[src/rtl/multiplier_pkg.sv]
// Shared register offsets, STATUS bit positions and FSM encoding for the
// memory-mapped 64x64 shift-add multiplier.
package multiplier_pkg;

  localparam logic [3:0] ADDR_MCAND_L  = 4'h0;
  localparam logic [3:0] ADDR_MCAND_H  = 4'h1;
  localparam logic [3:0] ADDR_MPLIER_L = 4'h2;
  localparam logic [3:0] ADDR_MPLIER_H = 4'h3;
  localparam logic [3:0] ADDR_INTR_EN  = 4'h4;
  localparam logic [3:0] ADDR_OPSTART  = 4'h5;
  localparam logic [3:0] ADDR_OPCLEAR  = 4'h6;
  localparam logic [3:0] ADDR_STATUS   = 4'h7;
  localparam logic [3:0] ADDR_RESULT_L = 4'h8;
  localparam logic [3:0] ADDR_RESULT_H = 4'h9;

  localparam int STATUS_DONE = 0;
  localparam int STATUS_BUSY = 1;
  localparam int STATUS_OVF  = 2;

  typedef enum logic [1:0] {
    ST_IDLE = 2'b00,
    ST_EXEC = 2'b01,
    ST_DONE = 2'b10
  } state_e;

endpackage

[src/rtl/multiplier_slave_if.sv]
// Register-bus connection between a bus master and the multiplier slave:
// single-cycle select/write strobes, combinational read data, interrupt back.
interface multiplier_slave_if;
  logic        s_sel;
  logic        s_wr;
  logic [3:0]  s_addr;
  logic [31:0] s_din;
  logic [31:0] s_dout;
  logic        m_interrupt;

  modport slave  (input  s_sel, s_wr, s_addr, s_din, output s_dout, m_interrupt);
  modport master (output s_sel, s_wr, s_addr, s_din, input  s_dout, m_interrupt);
endinterface

[src/rtl/multiplier_core.sv]
// Radix-2 shift-add datapath: start latches operands, then exactly 64 steps.
// done is high during the 64th step; prod shows the accumulator value that edge loads.
module multiplier_core (
  input  logic         clk,
  input  logic         reset_n,
  input  logic         start,
  input  logic         clear,
  input  logic [63:0]  mcand,
  input  logic [63:0]  mplier,
  output logic         done,
  output logic [127:0] prod
);

  logic         run_q,    run_d;
  logic [5:0]   cnt_q,    cnt_d;
  logic [127:0] acc_q,    acc_d;
  logic [127:0] mcand_q,  mcand_d;
  logic [63:0]  mplier_q, mplier_d;

  always_comb begin
    run_d    = run_q;
    cnt_d    = cnt_q;
    acc_d    = acc_q;
    mcand_d  = mcand_q;
    mplier_d = mplier_q;
    done     = run_q && (cnt_q == 6'd63) && !clear;
    if (clear) begin
      run_d    = 1'b0;
      cnt_d    = '0;
      acc_d    = '0;
      mcand_d  = '0;
      mplier_d = '0;
    end else if (start) begin
      run_d    = 1'b1;
      cnt_d    = '0;
      acc_d    = '0;
      mcand_d  = {64'd0, mcand};
      mplier_d = mplier;
    end else if (run_q) begin
      if (mplier_q[0]) acc_d = acc_q + mcand_q;
      mcand_d  = mcand_q << 1;
      mplier_d = mplier_q >> 1;
      cnt_d    = cnt_q + 6'd1;
      // counter wraps to 0 on the last step, leaving it ready for the next run
      if (cnt_q == 6'd63) run_d = 1'b0;
    end
    prod = acc_d;
  end

  always_ff @(posedge clk or negedge reset_n) begin
    if (!reset_n) begin
      run_q    <= 1'b0;
      cnt_q    <= '0;
      acc_q    <= '0;
      mcand_q  <= '0;
      mplier_q <= '0;
    end else begin
      run_q    <= run_d;
      cnt_q    <= cnt_d;
      acc_q    <= acc_d;
      mcand_q  <= mcand_d;
      mplier_q <= mplier_d;
    end
  end

endmodule

[src/rtl/multiplier_slave.sv]
// Bus slave wrapping the shift-add core: register decode, IDLE/EXEC/DONE FSM, interrupt.
// Writes land on the next edge; reads are combinational; DONE appears 64 edges after OPSTART.
module multiplier_slave
  import multiplier_pkg::*;
(
  input  logic               clk,
  input  logic               reset_n,
  multiplier_slave_if.slave  bus
);

  state_e       state_q,  state_d;
  logic [63:0]  mcand_q,  mcand_d;
  logic [63:0]  mplier_q, mplier_d;
  logic         ie_q,     ie_d;
  logic [63:0]  result_q, result_d;
  logic         ovf_q,    ovf_d;

  logic         wr_en, start, clear, core_done, busy, done;
  logic [127:0] core_prod;
  logic [31:0]  status;

  assign wr_en = bus.s_sel && bus.s_wr;
  assign start = wr_en && (bus.s_addr == ADDR_OPSTART) && bus.s_din[0] && (state_q == ST_IDLE);
  assign clear = wr_en && (bus.s_addr == ADDR_OPCLEAR) && bus.s_din[0];
  assign busy  = (state_q == ST_EXEC);
  assign done  = (state_q == ST_DONE);

  multiplier_core u_core (
    .clk     (clk),
    .reset_n (reset_n),
    .start   (start),
    .clear   (clear),
    .mcand   (mcand_q),
    .mplier  (mplier_q),
    .done    (core_done),
    .prod    (core_prod)
  );

  always_comb begin
    mcand_d  = mcand_q;
    mplier_d = mplier_q;
    ie_d     = ie_q;
    if (wr_en) begin
      case (bus.s_addr)
        ADDR_MCAND_L:  if (!busy) mcand_d[31:0]   = bus.s_din;
        ADDR_MCAND_H:  if (!busy) mcand_d[63:32]  = bus.s_din;
        ADDR_MPLIER_L: if (!busy) mplier_d[31:0]  = bus.s_din;
        ADDR_MPLIER_H: if (!busy) mplier_d[63:32] = bus.s_din;
        ADDR_INTR_EN:  ie_d = bus.s_din[0];
        default: ;
      endcase
    end
  end

  always_comb begin
    state_d  = state_q;
    result_d = result_q;
    ovf_d    = ovf_q;
    case (state_q)
      ST_IDLE: if (start) begin
        state_d  = ST_EXEC;
        result_d = '0;
        ovf_d    = 1'b0;
      end
      ST_EXEC: if (core_done) begin
        state_d  = ST_DONE;
        result_d = core_prod[63:0];
        ovf_d    = |core_prod[127:64];
      end
      ST_DONE: ;
      default: state_d = ST_IDLE;
    endcase
    // clear wins from any state, including an abort mid-EXEC
    if (clear) begin
      state_d  = ST_IDLE;
      result_d = '0;
      ovf_d    = 1'b0;
    end
  end

  always_comb begin
    status                = '0;
    status[STATUS_DONE]   = done;
    status[STATUS_BUSY]   = busy;
    status[STATUS_OVF]    = ovf_q;
    bus.s_dout            = '0;
    if (bus.s_sel && !bus.s_wr) begin
      case (bus.s_addr)
        ADDR_MCAND_L:  bus.s_dout = mcand_q[31:0];
        ADDR_MCAND_H:  bus.s_dout = mcand_q[63:32];
        ADDR_MPLIER_L: bus.s_dout = mplier_q[31:0];
        ADDR_MPLIER_H: bus.s_dout = mplier_q[63:32];
        ADDR_INTR_EN:  bus.s_dout = {31'd0, ie_q};
        ADDR_STATUS:   bus.s_dout = status;
        ADDR_RESULT_L: bus.s_dout = result_q[31:0];
        ADDR_RESULT_H: bus.s_dout = result_q[63:32];
        default:       bus.s_dout = '0;
      endcase
    end
    bus.m_interrupt = done && ie_q;
  end

  always_ff @(posedge clk or negedge reset_n) begin
    if (!reset_n) begin
      state_q  <= ST_IDLE;
      mcand_q  <= '0;
      mplier_q <= '0;
      ie_q     <= 1'b0;
      result_q <= '0;
      ovf_q    <= 1'b0;
    end else begin
      state_q  <= state_d;
      mcand_q  <= mcand_d;
      mplier_q <= mplier_d;
      ie_q     <= ie_d;
      result_q <= result_d;
      ovf_q    <= ovf_d;
    end
  end

endmodule

[src/flat_wrapper.sv]
// flat-port wrapper written by rule: the top's interface ports become plain ports
module multiplier_slave_flat import multiplier_pkg::*;
  (clk, reset_n, bus_s_sel, bus_s_wr, bus_s_addr, bus_s_din, bus_s_dout, bus_m_interrupt);
  multiplier_slave_if bus_i ();
  input  logic clk;
  input  logic reset_n;
  input wire logic [$bits(bus_i.s_sel)-1:0] bus_s_sel;
  input wire logic [$bits(bus_i.s_wr)-1:0] bus_s_wr;
  input wire logic [$bits(bus_i.s_addr)-1:0] bus_s_addr;
  input wire logic [$bits(bus_i.s_din)-1:0] bus_s_din;
  output wire logic [$bits(bus_i.s_dout)-1:0] bus_s_dout;
  output wire logic [$bits(bus_i.m_interrupt)-1:0] bus_m_interrupt;
  assign bus_i.s_sel = bus_s_sel;
  assign bus_i.s_wr = bus_s_wr;
  assign bus_i.s_addr = bus_s_addr;
  assign bus_i.s_din = bus_s_din;
  assign bus_s_dout = bus_i.s_dout;
  assign bus_m_interrupt = bus_i.m_interrupt;
  multiplier_slave u_core (.clk(clk), .reset_n(reset_n), .bus(bus_i));
endmodule
[config.mk]
export PLATFORM = ihp-sg13g2
export DESIGN_NAME = multiplier_slave_flat
export DESIGN_NICKNAME = d
export VERILOG_FILES = /design/src/rtl/multiplier_pkg.sv /design/src/rtl/multiplier_slave_if.sv /design/src/rtl/multiplier_core.sv /design/src/rtl/multiplier_slave.sv /design/src/flat_wrapper.sv
export SDC_FILE = /design/constraint.sdc
export NUM_CORES = 1
export LEC_CHECK = 0
export BUFFER_PORTS_ARGS = -buffer_cell sg13g2_buf_2
export CORE_MARGIN = 20
export CORE_UTILIZATION = 60
export DETAILED_ROUTE_END_ITERATION = 12
export PLACE_DENSITY = 0.79
export SLEW_MARGIN = 0
export SYNTH_ARGS = -nofsm -noshare
export SYNTH_HDL_FRONTEND = slang
export SYNTH_SLANG_ARGS = --single-unit
[constraint.sdc]
create_clock -name clk -period 10.2 [get_ports clk]
set_clock_uncertainty 0.2 [all_clocks]
set_input_delay 0.51 -clock clk [delete_from_list [all_inputs] [get_ports clk]]
set_output_delay 0.51 -clock clk [all_outputs]
set_load 0.05 [all_outputs]
Yosys cells after proc, flatten, opt, wreduce, memory -nomap -nowiden
Cells that the tools add are included.
- logic and storage cells: 86
- output and inout port bits: 33
- flip-flop bits (word level): 523
- input port bits: 40
- muxes and demuxes: 31
- reduce and logical (&&, ||, !) cells: 24
- equal/unequal tests: 15
- $add $sub $neg: 2
- bitwise operators: 1
- operator list (cell ; number):
    128-bit 2-to-1 mux ; 7
    64-bit 2-to-1 mux ; 6
    32-bit case mux with 8 select lines ; 1
    128-bit adder ; 1
    64-bit case mux with 2 select lines ; 1
    64-bit OR reduction ; 1
    32-bit 2-to-1 mux ; 1
    6-bit 2-to-1 mux ; 3
    3-bit AND reduction ; 6
    4-bit by 3-bit == test with 1-bit output (second input constant) ; 4
    1-bit logical AND ; 10
    4-bit by 2-bit == test with 1-bit output (second input constant) ; 2
    4-bit == test (second input constant) ; 2
    1-bit 2-to-1 mux ; 7
    6-bit by 1-bit adder with 6-bit output (second input constant) ; 1
    6-bit == test (second input constant) ; 1
    2-bit 2-to-1 mux ; 3
    2-bit case mux with 3 select lines ; 1
    3-bit nonzero test ; 2
    4-bit by 1-bit == test with 1-bit output (second input constant) ; 1
    4-bit logical NOT ; 1
    3-bit by 1-bit != test with 1-bit output (second input constant) ; 1
    3-bit by 2-bit != test with 1-bit output (second input constant) ; 1
    2-bit by 1-bit == test with 1-bit output (second input constant) ; 1
    other kinds (7) ; 8

Depth between registers and ports, before layout
Gate-level depths: netlist (run 1).
- word-level depth: 10
- gate-level depth with buffers: 26
- mapped depth without buffers: 21

Cells and area by module
A second synthesis (run 1) with hierarchy kept.
- cell total of the unflattened synthesis: 4553
- area, all modules: 64785.5 sq um
- by module, submodules not included (module ; cells an instance ; times used ; seq. area each (sq um) ; area an instance (sq um)):
    multiplier_core ; 3753 ; 1 ; 16019.3 ; 47015.3
    multiplier_slave ; 800 ; 1 ; 9601.8 ; 17770.2

Worst setup path after synthesis (run 1)
Ideal clock, no wire load.
- kind: register -> register
- from: register u_core.u_core.mcand_q[12]
- to: register u_core.ovf_q
- cell stages (with the launch flop): 27
- period minus slack after synthesis: 3.360 ns
- buffers on the path: 5
- setup time: 0.126 ns
- arrival time: 3.035 ns
- slack: 6.840 ns
- required time: 9.874 ns
- cell sequence: dfrbpq_1 > buf_2 > and2_1 > or4_1 > buf_1 > nor4_1 > nor4_1 > a221oi_1 > buf_1 > a21oi_1 > o21ai_1 > buf_2 > a21o_1 > buf_2 > a21o_1 > a21oi_1 > xor2_1 > nor2_1 > mux2_1 > or2_1 > nor4_1 > nand4_1 > nor4_2 > nand4_1 > or4_1 > nor4_2 > a21oi_2
- word-level cells in the longest chain between the ends: 9
- ends and longest elaborated chain (what ; RTL line ; text):
    from (decl) ; multiplier_core.sv:17 ; logic [127:0] mcand_q, mcand_d;
    from (signal assigned) ; multiplier_core.sv:61 ; mcand_q <= mcand_d;
    128-bit adder ; multiplier_core.sv:40 ; if (mplier_q[0]) acc_d = acc_q + mcand_q;
    128-bit 2-to-1 mux ; multiplier_core.sv:40 ;
    128-bit 2-to-1 mux ; multiplier_core.sv:39 ; end else if (run_q) begin
    128-bit 2-to-1 mux ; multiplier_core.sv:33 ; end else if (start) begin
    128-bit 2-to-1 mux ; multiplier_core.sv:27 ; if (clear) begin
    net u_core.core_prod[74] ; multiplier_slave.sv:19 ; logic [127:0] core_prod;
    64-bit OR reduction ; multiplier_slave.sv:68 ; ovf_d = |core_prod[127:64];
    1-bit 2-to-1 mux ; multiplier_slave.sv:65 ; ST_EXEC: if (core_done) begin
    1-bit case mux with 2 select lines ; multiplier_slave.sv:59 ; case (state_q)
    1-bit 2-to-1 mux ; multiplier_slave.sv:74 ; if (clear) begin
    to (signal assigned) ; multiplier_slave.sv:117 ; ovf_q <= ovf_d;
    to (decl) ; multiplier_slave.sv:16 ; logic ovf_q, ovf_d;
The timed path passes the listed nets, and every way through them passes these cells. The select of a mux whose other input is x is not followed.
A chain may end at the register's enable or synchronous reset.

Worst setup path in the final report (run 1)
- from: register u_core.u_core.mcand_q[10]
- to: register u_core.ovf_q
Same word-level chain as after synthesis.

==> results.sh, run 1 <==
export IMPL_run_status="finished with violations"
export IMPL_violations="max-fanout violations"
export IMPL_wirelength_um=143000
export IMPL_crit_slowest_cell="o21ai_1"
export IMPL_grt_setup_unrepaired="false"
export IMPL_hold_path_depth=2
export IMPL_diodes=0
export IMPL_gp_congestion=0.604
export IMPL_grt_overflow=0
export IMPL_max_freq_mhz=216
export IMPL_cts_buffers=83
export IMPL_grt_start_max_net_pins=17
export IMPL_powerDensity_nw_per_um2=121
export IMPL_initial_core_util_pct=60.8
export IMPL_numPortBuffers=72
export IMPL_start_kind="flop"
export IMPL_path_max_fanout=6
export IMPL_hp_class="flop to flop"
export IMPL_avgSynthCellArea_um2=14.4
export IMPL_first_iter_violations=2507
export IMPL_ys_seq_area_share_pct=39.3
export IMPL_path_class="flop to flop"
export IMPL_critPathCaptureType="flop"
export IMPL_ys_types=35
export IMPL_layout_commonest_cell="nor2_1"
export IMPL_root_buffer="buf_16"
export IMPL_io_pins=73
export IMPL_synthesis_nets=4573
export IMPL_grt_pass1_vias=30699
export IMPL_hpwlAfterDp_um=112000
export IMPL_setup_violations=0
export IMPL_period_needed_ns=4.62
export IMPL_clock_latency_ns=0.37
export IMPL_layout_nets=4605
export IMPL_ctsHtreeMaxLevel=4
export IMPL_total_power_uw=8370
export IMPL_holdWs_ns=0.100
export IMPL_p_leak_uw=2.79
export IMPL_drc=0
export IMPL_final_cell_mix="nor2_1 (552), dfrbpq_1 (523), nand2_1 (422)"
export IMPL_crit_path_cell_trace="buf_1 -> and3_1 -> o21ai_1 -> a221oi_1 -> nor3_1 -> a221oi_1 -> a21oi_1 -> o21ai_1 -> a21o_1 -> a21o_1 -> a21oi_1 -> xor2_1 -> nor2_1 -> mux2_1 -> or2_1 -> nor4_1 -> nand4_1 -> nor4_2 -> nand4_1 -> or4_1 -> nor4_2 -> a21oi_2"
export IMPL_syn_cell_area_um2=65100
export IMPL_setup_slack_ns=5.58
export IMPL_worst_path_buf_inv=1
export IMPL_slew_viol_final=0
export IMPL_drtAntennaViolNets=0
export IMPL_clkTransAtPathRegs_ns=0.03
export IMPL_ir_drop_uv=8180
export IMPL_ys_warn_count=1
export IMPL_slew_headroom_pct=76.0
export IMPL_fillerInstances=5286
export IMPL_cts_setup_buffers=0
export IMPL_tightest_slew_ns=0.601
export IMPL_antenna_found_initial=0
export IMPL_final_util_pct=64.4
export IMPL_pre_cts_ws_ns=5.65
export IMPL_clock_sinks=523
export IMPL_cp_top_family="compound AO/OA/AOI/OAI gates"
export IMPL_grt_pass1_wl_um=217000
export IMPL_fin_tns_setup_ns=0
export IMPL_wl_per_cell_um=31.2
export IMPL_cpPeakStageDelay_ns=0.48
export IMPL_finalHoldViolCount=0
export IMPL_area_growth_pct=5.86
export IMPL_ctsLongestPathBuffers=3
export IMPL_drv_fanout=1
export IMPL_taps=0
export IMPL_ctsResizeCount=0
export IMPL_tritoncts="built"
export IMPL_drive_gt1_share_pct=4.11
export IMPL_dr_pass1_iters=5
export IMPL_grt_use_total_pct=13.3
export IMPL_ys_seq_elements=523
export IMPL_die_x_um=369
export IMPL_routed_via_density=7.05
export IMPL_ctsHoldBuffers=0
export IMPL_rows=86
export IMPL_rr_worst_depth=22
export IMPL_die_height_um=369
export IMPL_cp_arrival_ns=4.66
export IMPL_dr_total_vias=32260
export IMPL_max_cap_violations=0
export IMPL_crit_required_ns=10.24
export IMPL_syn_inst=4533
export IMPL_period_share_pct=45.3
export IMPL_die_area_um2=137000
export IMPL_core_area_um2=107000
export IMPL_crit_cells=22
final cells by class:
type	instances	area (µm²)	area share [%]
inverters	188	1020	1.48
flip-flops and latches	523	25600	37.2
repair buffers	487	3730	5.41
multi-input cells	3282	34100	49.5
clock buffers	98	4450	6.45
routing by layer:
layer	vias to the layer above	wire length, µm	track usage [%]
Metal4	30	11100	0.988
Metal5	-	243	0
Metal3	1594	61100	20.3
Metal2	14959	70200	33.2
Metal1	15677	-	-
stage by stage:
step / instance area, µm² / cells
after floorplan: 65100 / 4533
after global placement: 64400 / 4473
after detailed placement: 64400 / 4473
after CTS: 68800 / 4571
after global routing: 68900 / 4578
final: 68900 / 4578
power by group:
part / internal, µW / switching (µW)
Sequential: 3330 / 383
Clock: 1390 / 665
Combinational: 1060 / 1540
Total: 5780 / 2590
synth_stat cells:
cell type  instances  area [µm²]
a21o_1           103        1310
a21oi_1          408        3700
a21oi_2            4        58.1
a221oi_1          63         914
a22oi_1          189        2050
and2_1           122        1110
and3_1            49         622
and4_1             8         116
buf_1            416        3020
buf_16             1        45.4
buf_2            102         925
buf_4             14         203
buf_8              7         165
dfrbpq_1         523       25600
inv_1            188        1020
mux2_1           258        4680
nand2_1          422        3060
nand2b_1          50         454
nand3_1          119        1080
nand3b_1          14         178
nand4_1           44         479
nor2_1           552        4010
nor2_2             1        10.9
nor2b_1           77         699
nor2b_2            1        12.7
nor3_1            60         544
nor3_2             2        32.7
nor4_1            36         392
nor4_2            10         218
o21ai_1          220        2000
or2_1             76         689
or3_1              8         102
or4_1             15         218
xnor2_1          256        3720
xor2_1           115        1670
path summary, 6_finish.rpt:
| path | start | end | slack [ns] |
|---|---|---|---|
| max | u_core.u_core.mcand_q[10] | u_core.ovf_q | 5.58 |
| min | u_core.mplier_q[0] | u_core.u_core.mplier_q[0] | 0.10 |
| max reg2reg | u_core.u_core.mcand_q[10] | u_core.ovf_q | 5.58 |
| min reg2reg | u_core.mplier_q[0] | u_core.u_core.mplier_q[0] | 0.10 |
| max in group asynchronous | reset_n | u_core.u_core.mcand_q[75] | 7.51 |
| min in group asynchronous | reset_n | u_core.u_core.mplier_q[46] | 0.19 |
registers in the layout, summed over array words and instances, names as in the netlist:
| signal | count |
|---|---|
| u_core.u_core.acc_q | 128 |
| u_core.u_core.run_q | 1 |
| u_core.ie_q | 1 |
| u_core.result_q | 64 |
| u_core.u_core.mcand_q | 128 |
| u_core.u_core.cnt_q | 6 |
| u_core.mcand_q | 64 |
| u_core.u_core.mplier_q | 64 |
| u_core.mplier_q | 64 |
| u_core.state_q | 2 |
| u_core.ovf_q | 1 |
worst min-delay path, stage by stage (launching register included):
cell      delay, ns
dfrbpq_1       0.19
nand2_1        0.04
a21oi_1        0.05
kinds of logic (layout without fill, tap and decap cells):
group,after synthesis,count (layout),share of synthesized area (%)
DFF,523,523,39.3
buffers and inverters,728,773,8.26
muxes,258,258,7.19
xor gates and xnor gates,371,371,8.27
AOI/OAI and AO/OA,987,987,15.4
and+or+nand+nor,1666,1666,21.5
No activity file was read; power rests on OpenSTA's default activity.
==> run 2, diff against run 1 <==
- clock period: 10.2 -> 4.5 ns (I/O delays scaled with it)
==> results.sh, run 2 (synthesis gave the netlist of run 1 again) <==
export IMPL_p_leak_uw=2.77
export IMPL_max_cap_violations=0
export IMPL_tritoncts="built"
export IMPL_max_freq_mhz=234
export IMPL_die_height_um=369
export IMPL_ctsHtreeMaxLevel=4
export IMPL_setup_violations=0
export IMPL_clockPowerShare_pct=24.5
export IMPL_dr_pass1_iters=7
export IMPL_cts_buffers=83
export IMPL_clock_latency_ns=0.34
export IMPL_finalHoldViolCount=0
export IMPL_path_max_fanout=8
export IMPL_drtAntennaViolNets=0
export IMPL_antenna_found_initial=1
export IMPL_pwr_share_comb_pct=31.3
export IMPL_powerDensity_nw_per_um2=274
export IMPL_ir_drop_uv=10800
export IMPL_fin_tns_setup_ns=0
export IMPL_root_buffer="buf_16"
export IMPL_numPortBuffers=72
export IMPL_seqPwrFrac_pct=44.2
export IMPL_final_cell_mix="nor2_1 (552), dfrbpq_1 (523), nand2_1 (422)"
export IMPL_switching_share_pct=31.1
export IMPL_holdWs_ns=0.0895
export IMPL_violations="max-fanout violations"
export IMPL_period_share_pct=94.8
export IMPL_gp_congestion=0.604
export IMPL_routed_via_density=7.05
export IMPL_die_area_um2=137000
export IMPL_grt_overflow=0
export IMPL_wl_per_cell_um=31.4
export IMPL_clock_sinks=523
export IMPL_area_growth_pct=6.98
export IMPL_cp_arrival_ns=4.28
export IMPL_layout_commonest_cell="nor2_1"
export IMPL_grt_use_total_pct=13.5
export IMPL_wirelength_um=146000
export IMPL_run_status="finished with violations"
export IMPL_power_switching_uw=5930
export IMPL_hpwlAfterDp_um=113000
export IMPL_critPathCaptureType="flop"
export IMPL_io_pins=73
export IMPL_ctsLongestPathBuffers=3
export IMPL_dr_total_vias=32660
export IMPL_taps=0
export IMPL_clkTransAtPathRegs_ns=0.02
export IMPL_start_kind="flop"
export IMPL_tightest_slew_ns=0.746
export IMPL_slew_viol_final=0
export IMPL_first_iter_violations=2317
export IMPL_grt_pass1_wl_um=220000
export IMPL_initial_core_util_pct=60.8
export IMPL_grt_pass1_vias=30742
export IMPL_hp_class="input pin to flop"
export IMPL_crit_required_ns=4.51
export IMPL_layout_nets=4659
export IMPL_p_int_uw=13200
export IMPL_grt_setup_unrepaired="false"
export IMPL_drv_fanout=1
export IMPL_drive_gt1_share_pct=4.32
export IMPL_die_x_um=369
export IMPL_slew_headroom_pct=70.3
export IMPL_core_area_um2=107000
export IMPL_rows=86
export IMPL_path_class="flop to flop"
export IMPL_largest_registers="u_core.u_core.acc_q x128, u_core.u_core.mcand_q x128"
export IMPL_drc=0
export IMPL_grt_start_max_net_pins=17
export IMPL_period_needed_ns=4.26
==> run 2: cell count changes in the layout (fill, tap and decap cells not counted), sizes merged <==
| cell | before | now |
|---|---|---|
| buf | 578 | 601 |
| dlygate4sd3 | 7 | 38 |
| antennanp | 0 | 2 |
==> run 2: layout make-up <==
type | count | area [µm²]
fillers | 5212 | 37400
multi-input cells | 3282 | 34100
flip-flops and latches | 523 | 25600
clock buffers | 98 | 4450
repair buffers | 541 | 4440
inverters | 188 | 1020
diodes | 2 | 10.9
==> run 2: path summary, 6_finish.rpt <==
check                                          start                    endpoint  slack, ns  depth (start not counted)
setup / recovery           u_core.u_core.mcand_q[24]                u_core.ovf_q       0.24                         21
hold / removal                         bus_s_addr[2]                 u_core.ie_q       0.09                          4
setup reg to reg           u_core.u_core.mcand_q[24]                u_core.ovf_q       0.24                         21
hold reg to reg               u_core.u_core.cnt_q[5]      u_core.u_core.cnt_q[5]       0.11                          2
max in group asynchronous                    reset_n   u_core.u_core.mcand_q[59]       2.85                          6
min in group asynchronous                    reset_n  u_core.u_core.mplier_q[42]       0.18                          2
==> run 2: routing by layer <==
metal / GRT usage [%] / routed length [µm] / share of wire, %
Metal5: 0 / 185 / 0.13
Metal4: 0.714 / 11300 / 7.8
Metal2: 34.1 / 71800 / 49
Metal3: 20.5 / 62300 / 43
==> run 2: power by group through the flow <==
stage	clock, µW	sequential, µW	combinational (µW)
floorplan	0	7740	5230
global placement	0	8420	5640
detailed placement	0	8450	5710
CTS	4670	8410	5810
global route	4860	8540	6520
finish	4680	8430	5980
==> run 2: worst max-delay path: stages (launching register included) <==
cell	delay, ns
dfrbpq_1	0.26
xnor2_1	0.16
nor4_2	0.24
nand4_1	0.23
nor4_1	0.31
a21oi_1	0.19
o21ai_1	0.12
buf_1	0.22
a21o_1	0.22
a21o_1	0.16
a21oi_1	0.09
xor2_1	0.11
nor2_1	0.08
mux2_1	0.18
or2_1	0.11
nor4_1	0.26
nand4_1	0.22
nor4_2	0.21
nand4_1	0.16
or4_1	0.24
nor4_2	0.11
a21oi_2	0.07
==> run 2: what timing repair did <==
item | CTS | global route
hold buffers | 38 | 0
hold endpoints to repair | 130 | 0
setup buffers | 0 | 8
endpoints found under the setup margin | 0 | 1
resized for setup | 0 | 1
==> run 2: metrics by stage <==
step / std cells / power, µW / worst slack (ns) / cell area [µm²] / util (%)
CTS: 4624 / 18900 / 0.177 / 69600 / 65.0
detailed placement: 4488 / 14200 / 0.181 / 64500 / 60.3
floorplan: 4533 / 13000 / 1.14 / 65100 / -
global route: 4633 / 19900 / 0.00295 / 69700 / 65.1
global placement: 4488 / 14100 / 0.221 / 64500 / 60.3
finish: 4634 / 19100 / 0.236 / 69700 / 65.1
==> run 3, diff against run 2 <==
- ABC_AREA: default -> 1
==> results.sh, run 3 <==
export IMPL_run_status="finished with violations"
export IMPL_violations="max-fanout violations"
export IMPL_use_metal4_pct=0.348
export IMPL_tightest_slew_ns=0.707
export IMPL_seqCellArea_um2=25600
export IMPL_drv_fanout=1
export IMPL_cp_arrival_ns=3.97
export IMPL_slew_viol_final=0
export IMPL_cts_buffers=83
export IMPL_synth_flop_cell="dfrbpq_1"
export IMPL_period_share_pct=87.7
export IMPL_synth_top_area_cell="dfrbpq_1"
export IMPL_die_x_um=352
export IMPL_initial_core_util_pct=61.2
export IMPL_ys_types=33
export IMPL_synthTopCellsByCount="inv_1 (679), nand2_1 (627), o21ai_1 (562), nor2_1 (558), dfrbpq_1 (523)"
export IMPL_multi_input_area_um2=26800
export IMPL_layout_nets=4837
export IMPL_path_max_fanout=4
export IMPL_final_cell_mix="inv_1 (679), nand2_1 (627), o21ai_1 (562)"
export IMPL_die_height_um=352
export IMPL_avgSynthCellArea_um2=13.2
export IMPL_start_kind="flop"
export IMPL_regToRegStartpoint="u_core.u_core.mcand_q[0]"
export IMPL_worst_path_buf_inv=0
export IMPL_path_class="flop to flop"
export IMPL_use_metal3_pct=23.8
export IMPL_slew_headroom_pct=71.8
export IMPL_ys_seq_elements=523
export IMPL_ctsLongestPathBuffers=3
export IMPL_setup_violations=0
export IMPL_gp_congestion=0.525
export IMPL_grt_use_total_pct=13.4
export IMPL_syn_cell_area_um2=58400
export IMPL_core_area_um2=95400
export IMPL_synthTopCellsByArea="dfrbpq_1 (44%), o21ai_1 (8.7%), nand2_1 (7.8%)"
export IMPL_ctsHtreeMaxLevel=4
export IMPL_finalHoldViolCount=0
export IMPL_crit_cells=47
export IMPL_tritoncts="built"
export IMPL_synth_top_area_share_pct=43.9
export IMPL_drive_gt1_share_pct=9.29
export IMPL_clock_sinks=523
export IMPL_grt_pass1_wl_um=199000
export IMPL_layout_commonest_cell="inv_1"
export IMPL_routed_via_density=6.28
export IMPL_ys_seq_area_share_pct=43.9
export IMPL_grt_pass1_vias=29816
export IMPL_syn_inst=4438
export IMPL_routed_wl_metal4_um=6490
export IMPL_io_pins=73
export IMPL_period_needed_ns=3.95
export IMPL_numPortBuffers=72
export IMPL_first_iter_violations=1825
export IMPL_grt_overflow=0
export IMPL_largest_registers="u_core.u_core.acc_q x128, u_core.u_core.mcand_q x128"
export IMPL_area_growth_pct=10.7
export IMPL_hpwlAfterDp_um=101000
export IMPL_clkTransAtPathRegs_ns=0.02
export IMPL_hold_start="u_core.mplier_q[0]"
export IMPL_metal3_wirelength_um=63100
export IMPL_ir_drop_uv=8020
export IMPL_wirelength_um=128000
export IMPL_crit_required_ns=4.52
export IMPL_grt_setup_unrepaired="false"
export IMPL_critPathCaptureType="flop"
export IMPL_busiest_layer="Metal2"
export IMPL_drc=0
export IMPL_wl_per_cell_um=26.7
export IMPL_crit_slowest_cell="dfrbpq_1"
export IMPL_hold_end="u_core.mplier_q[0]"
export IMPL_fillerInstances=4729
export IMPL_r2r_slack_ns=0.55
export IMPL_r2r_end="u_core.ovf_q"
export IMPL_wl_metal2_um=58700
export IMPL_ys_warn_count=1
export IMPL_root_buffer="buf_16"
export IMPL_p_leak_uw=2.31
export IMPL_fin_tns_setup_ns=0
export IMPL_groute_layer_metal2_usage_pct=30.0
export IMPL_hp_class="flop to flop"
export IMPL_crit_top_cell="nand2_2"
export IMPL_hold_path_depth=2
export IMPL_taps=0
export IMPL_grt_start_max_net_pins=17
export IMPL_holdWs_ns=0.0928
export IMPL_rr_worst_depth=47
export IMPL_cp_top_family="simple AND/OR/NAND/NOR gates"
export IMPL_die_area_um2=124000
export IMPL_antenna_found_initial=0
export IMPL_dr_pass1_iters=6
export IMPL_max_freq_mhz=253
export IMPL_rows=81
export IMPL_dr_total_vias=30211
export IMPL_drtAntennaViolNets=0
export IMPL_cpPeakStageDelay_ns=0.22
export IMPL_synthesis_nets=4478
export IMPL_synth_most_common_cell="inv_1"
export IMPL_clock_latency_ns=0.34
export IMPL_powerDensity_nw_per_um2=330
export IMPL_diodes=0
export IMPL_max_cap_violations=0
==> run 3: kinds of logic (layout without fill, tap and decap cells) <==
| group | Yosys count | count (layout) | share of synthesized area [%] |
|---|---|---|---|
| buf+inv | 883 | 1255 | 10.1 |
| simple gates | 1733 | 1733 | 24.1 |
| xor+xnor | 77 | 77 | 1.91 |
| flops | 523 | 523 | 43.9 |
| compound gates | 1218 | 1218 | 19.8 |
| mux | 4 | 4 | 0.124 |
==> run 3: worst max path at each step <==
stage	start	slack [ns]	endpoint
after floorplan	u_core.u_core.mcand_q[0]	1.28	u_core.ovf_q
after global placement	u_core.u_core.mcand_q[0]	0.71	u_core.ovf_q
after detailed placement	u_core.u_core.mcand_q[0]	0.64	u_core.ovf_q
after CTS	u_core.u_core.mcand_q[0]	0.62	u_core.ovf_q
after global routing	u_core.u_core.mcand_q[0]	0.22	u_core.ovf_q
final	u_core.u_core.mcand_q[0]	0.55	u_core.ovf_q
==> run 3: final cells by class <==
cell class / instances / share of cell area, %
clock buffers: 98 / 6.88
inverters: 693 / 5.90
multi-input cells: 3032 / 41.5
flip-flops and latches: 523 / 39.6
repair buffers: 464 / 6.04
==> run 3: report_power, final <==
part,total [µW],internal [µW],switching [µW]
registers,9470,8640,831
clock network,4660,3160,1500
logic,7210,2420,4790
total,21300,14200,7120
==> run 3: worst register-to-register path, delay by kind of cell (launching register included) <==
kind                      cells  stage delay [ns]
AOI/OAI and AO/OA             2             0.30
xor gates and xnor gates      1             0.10
DFF                           1             0.22
and+or+nand+nor              44             3.05
==> run 3: per-stage QoR <==
| stage | setup slack, ns | power (µW) | util, % | std cells | area (µm²) |
|---|---|---|---|---|---|
| 2_1_floorplan | 1.28 | 14500 | - | 4438 | 58400 |
| 3_3_place_gp | 0.706 | 16300 | 62.5 | 4675 | 59600 |
| 3_5_place_dp | 0.637 | 16500 | 62.5 | 4675 | 59600 |
| 4_1_cts | 0.621 | 21200 | 67.8 | 4810 | 64600 |
| 5_1_grt | 0.217 | 22400 | 67.8 | 4810 | 64600 |
| 6_report | 0.553 | 21300 | 67.8 | 4810 | 64600 |
==> run 3: routing by layer <==
layer | vias up | share of wire, %
Metal1 | 15342 | -
Metal2 | 13864 | 46
Metal3 | 993 | 49
Metal4 | 12 | 5.1
Metal5 | - | 0.029
==> run 3: timing repair <==
item | CTS | global route
gates resized for setup | 0 | 0
hold buffers | 37 | 0
hold endpoints to repair | 130 | 0
setup buffers | 0 | 0
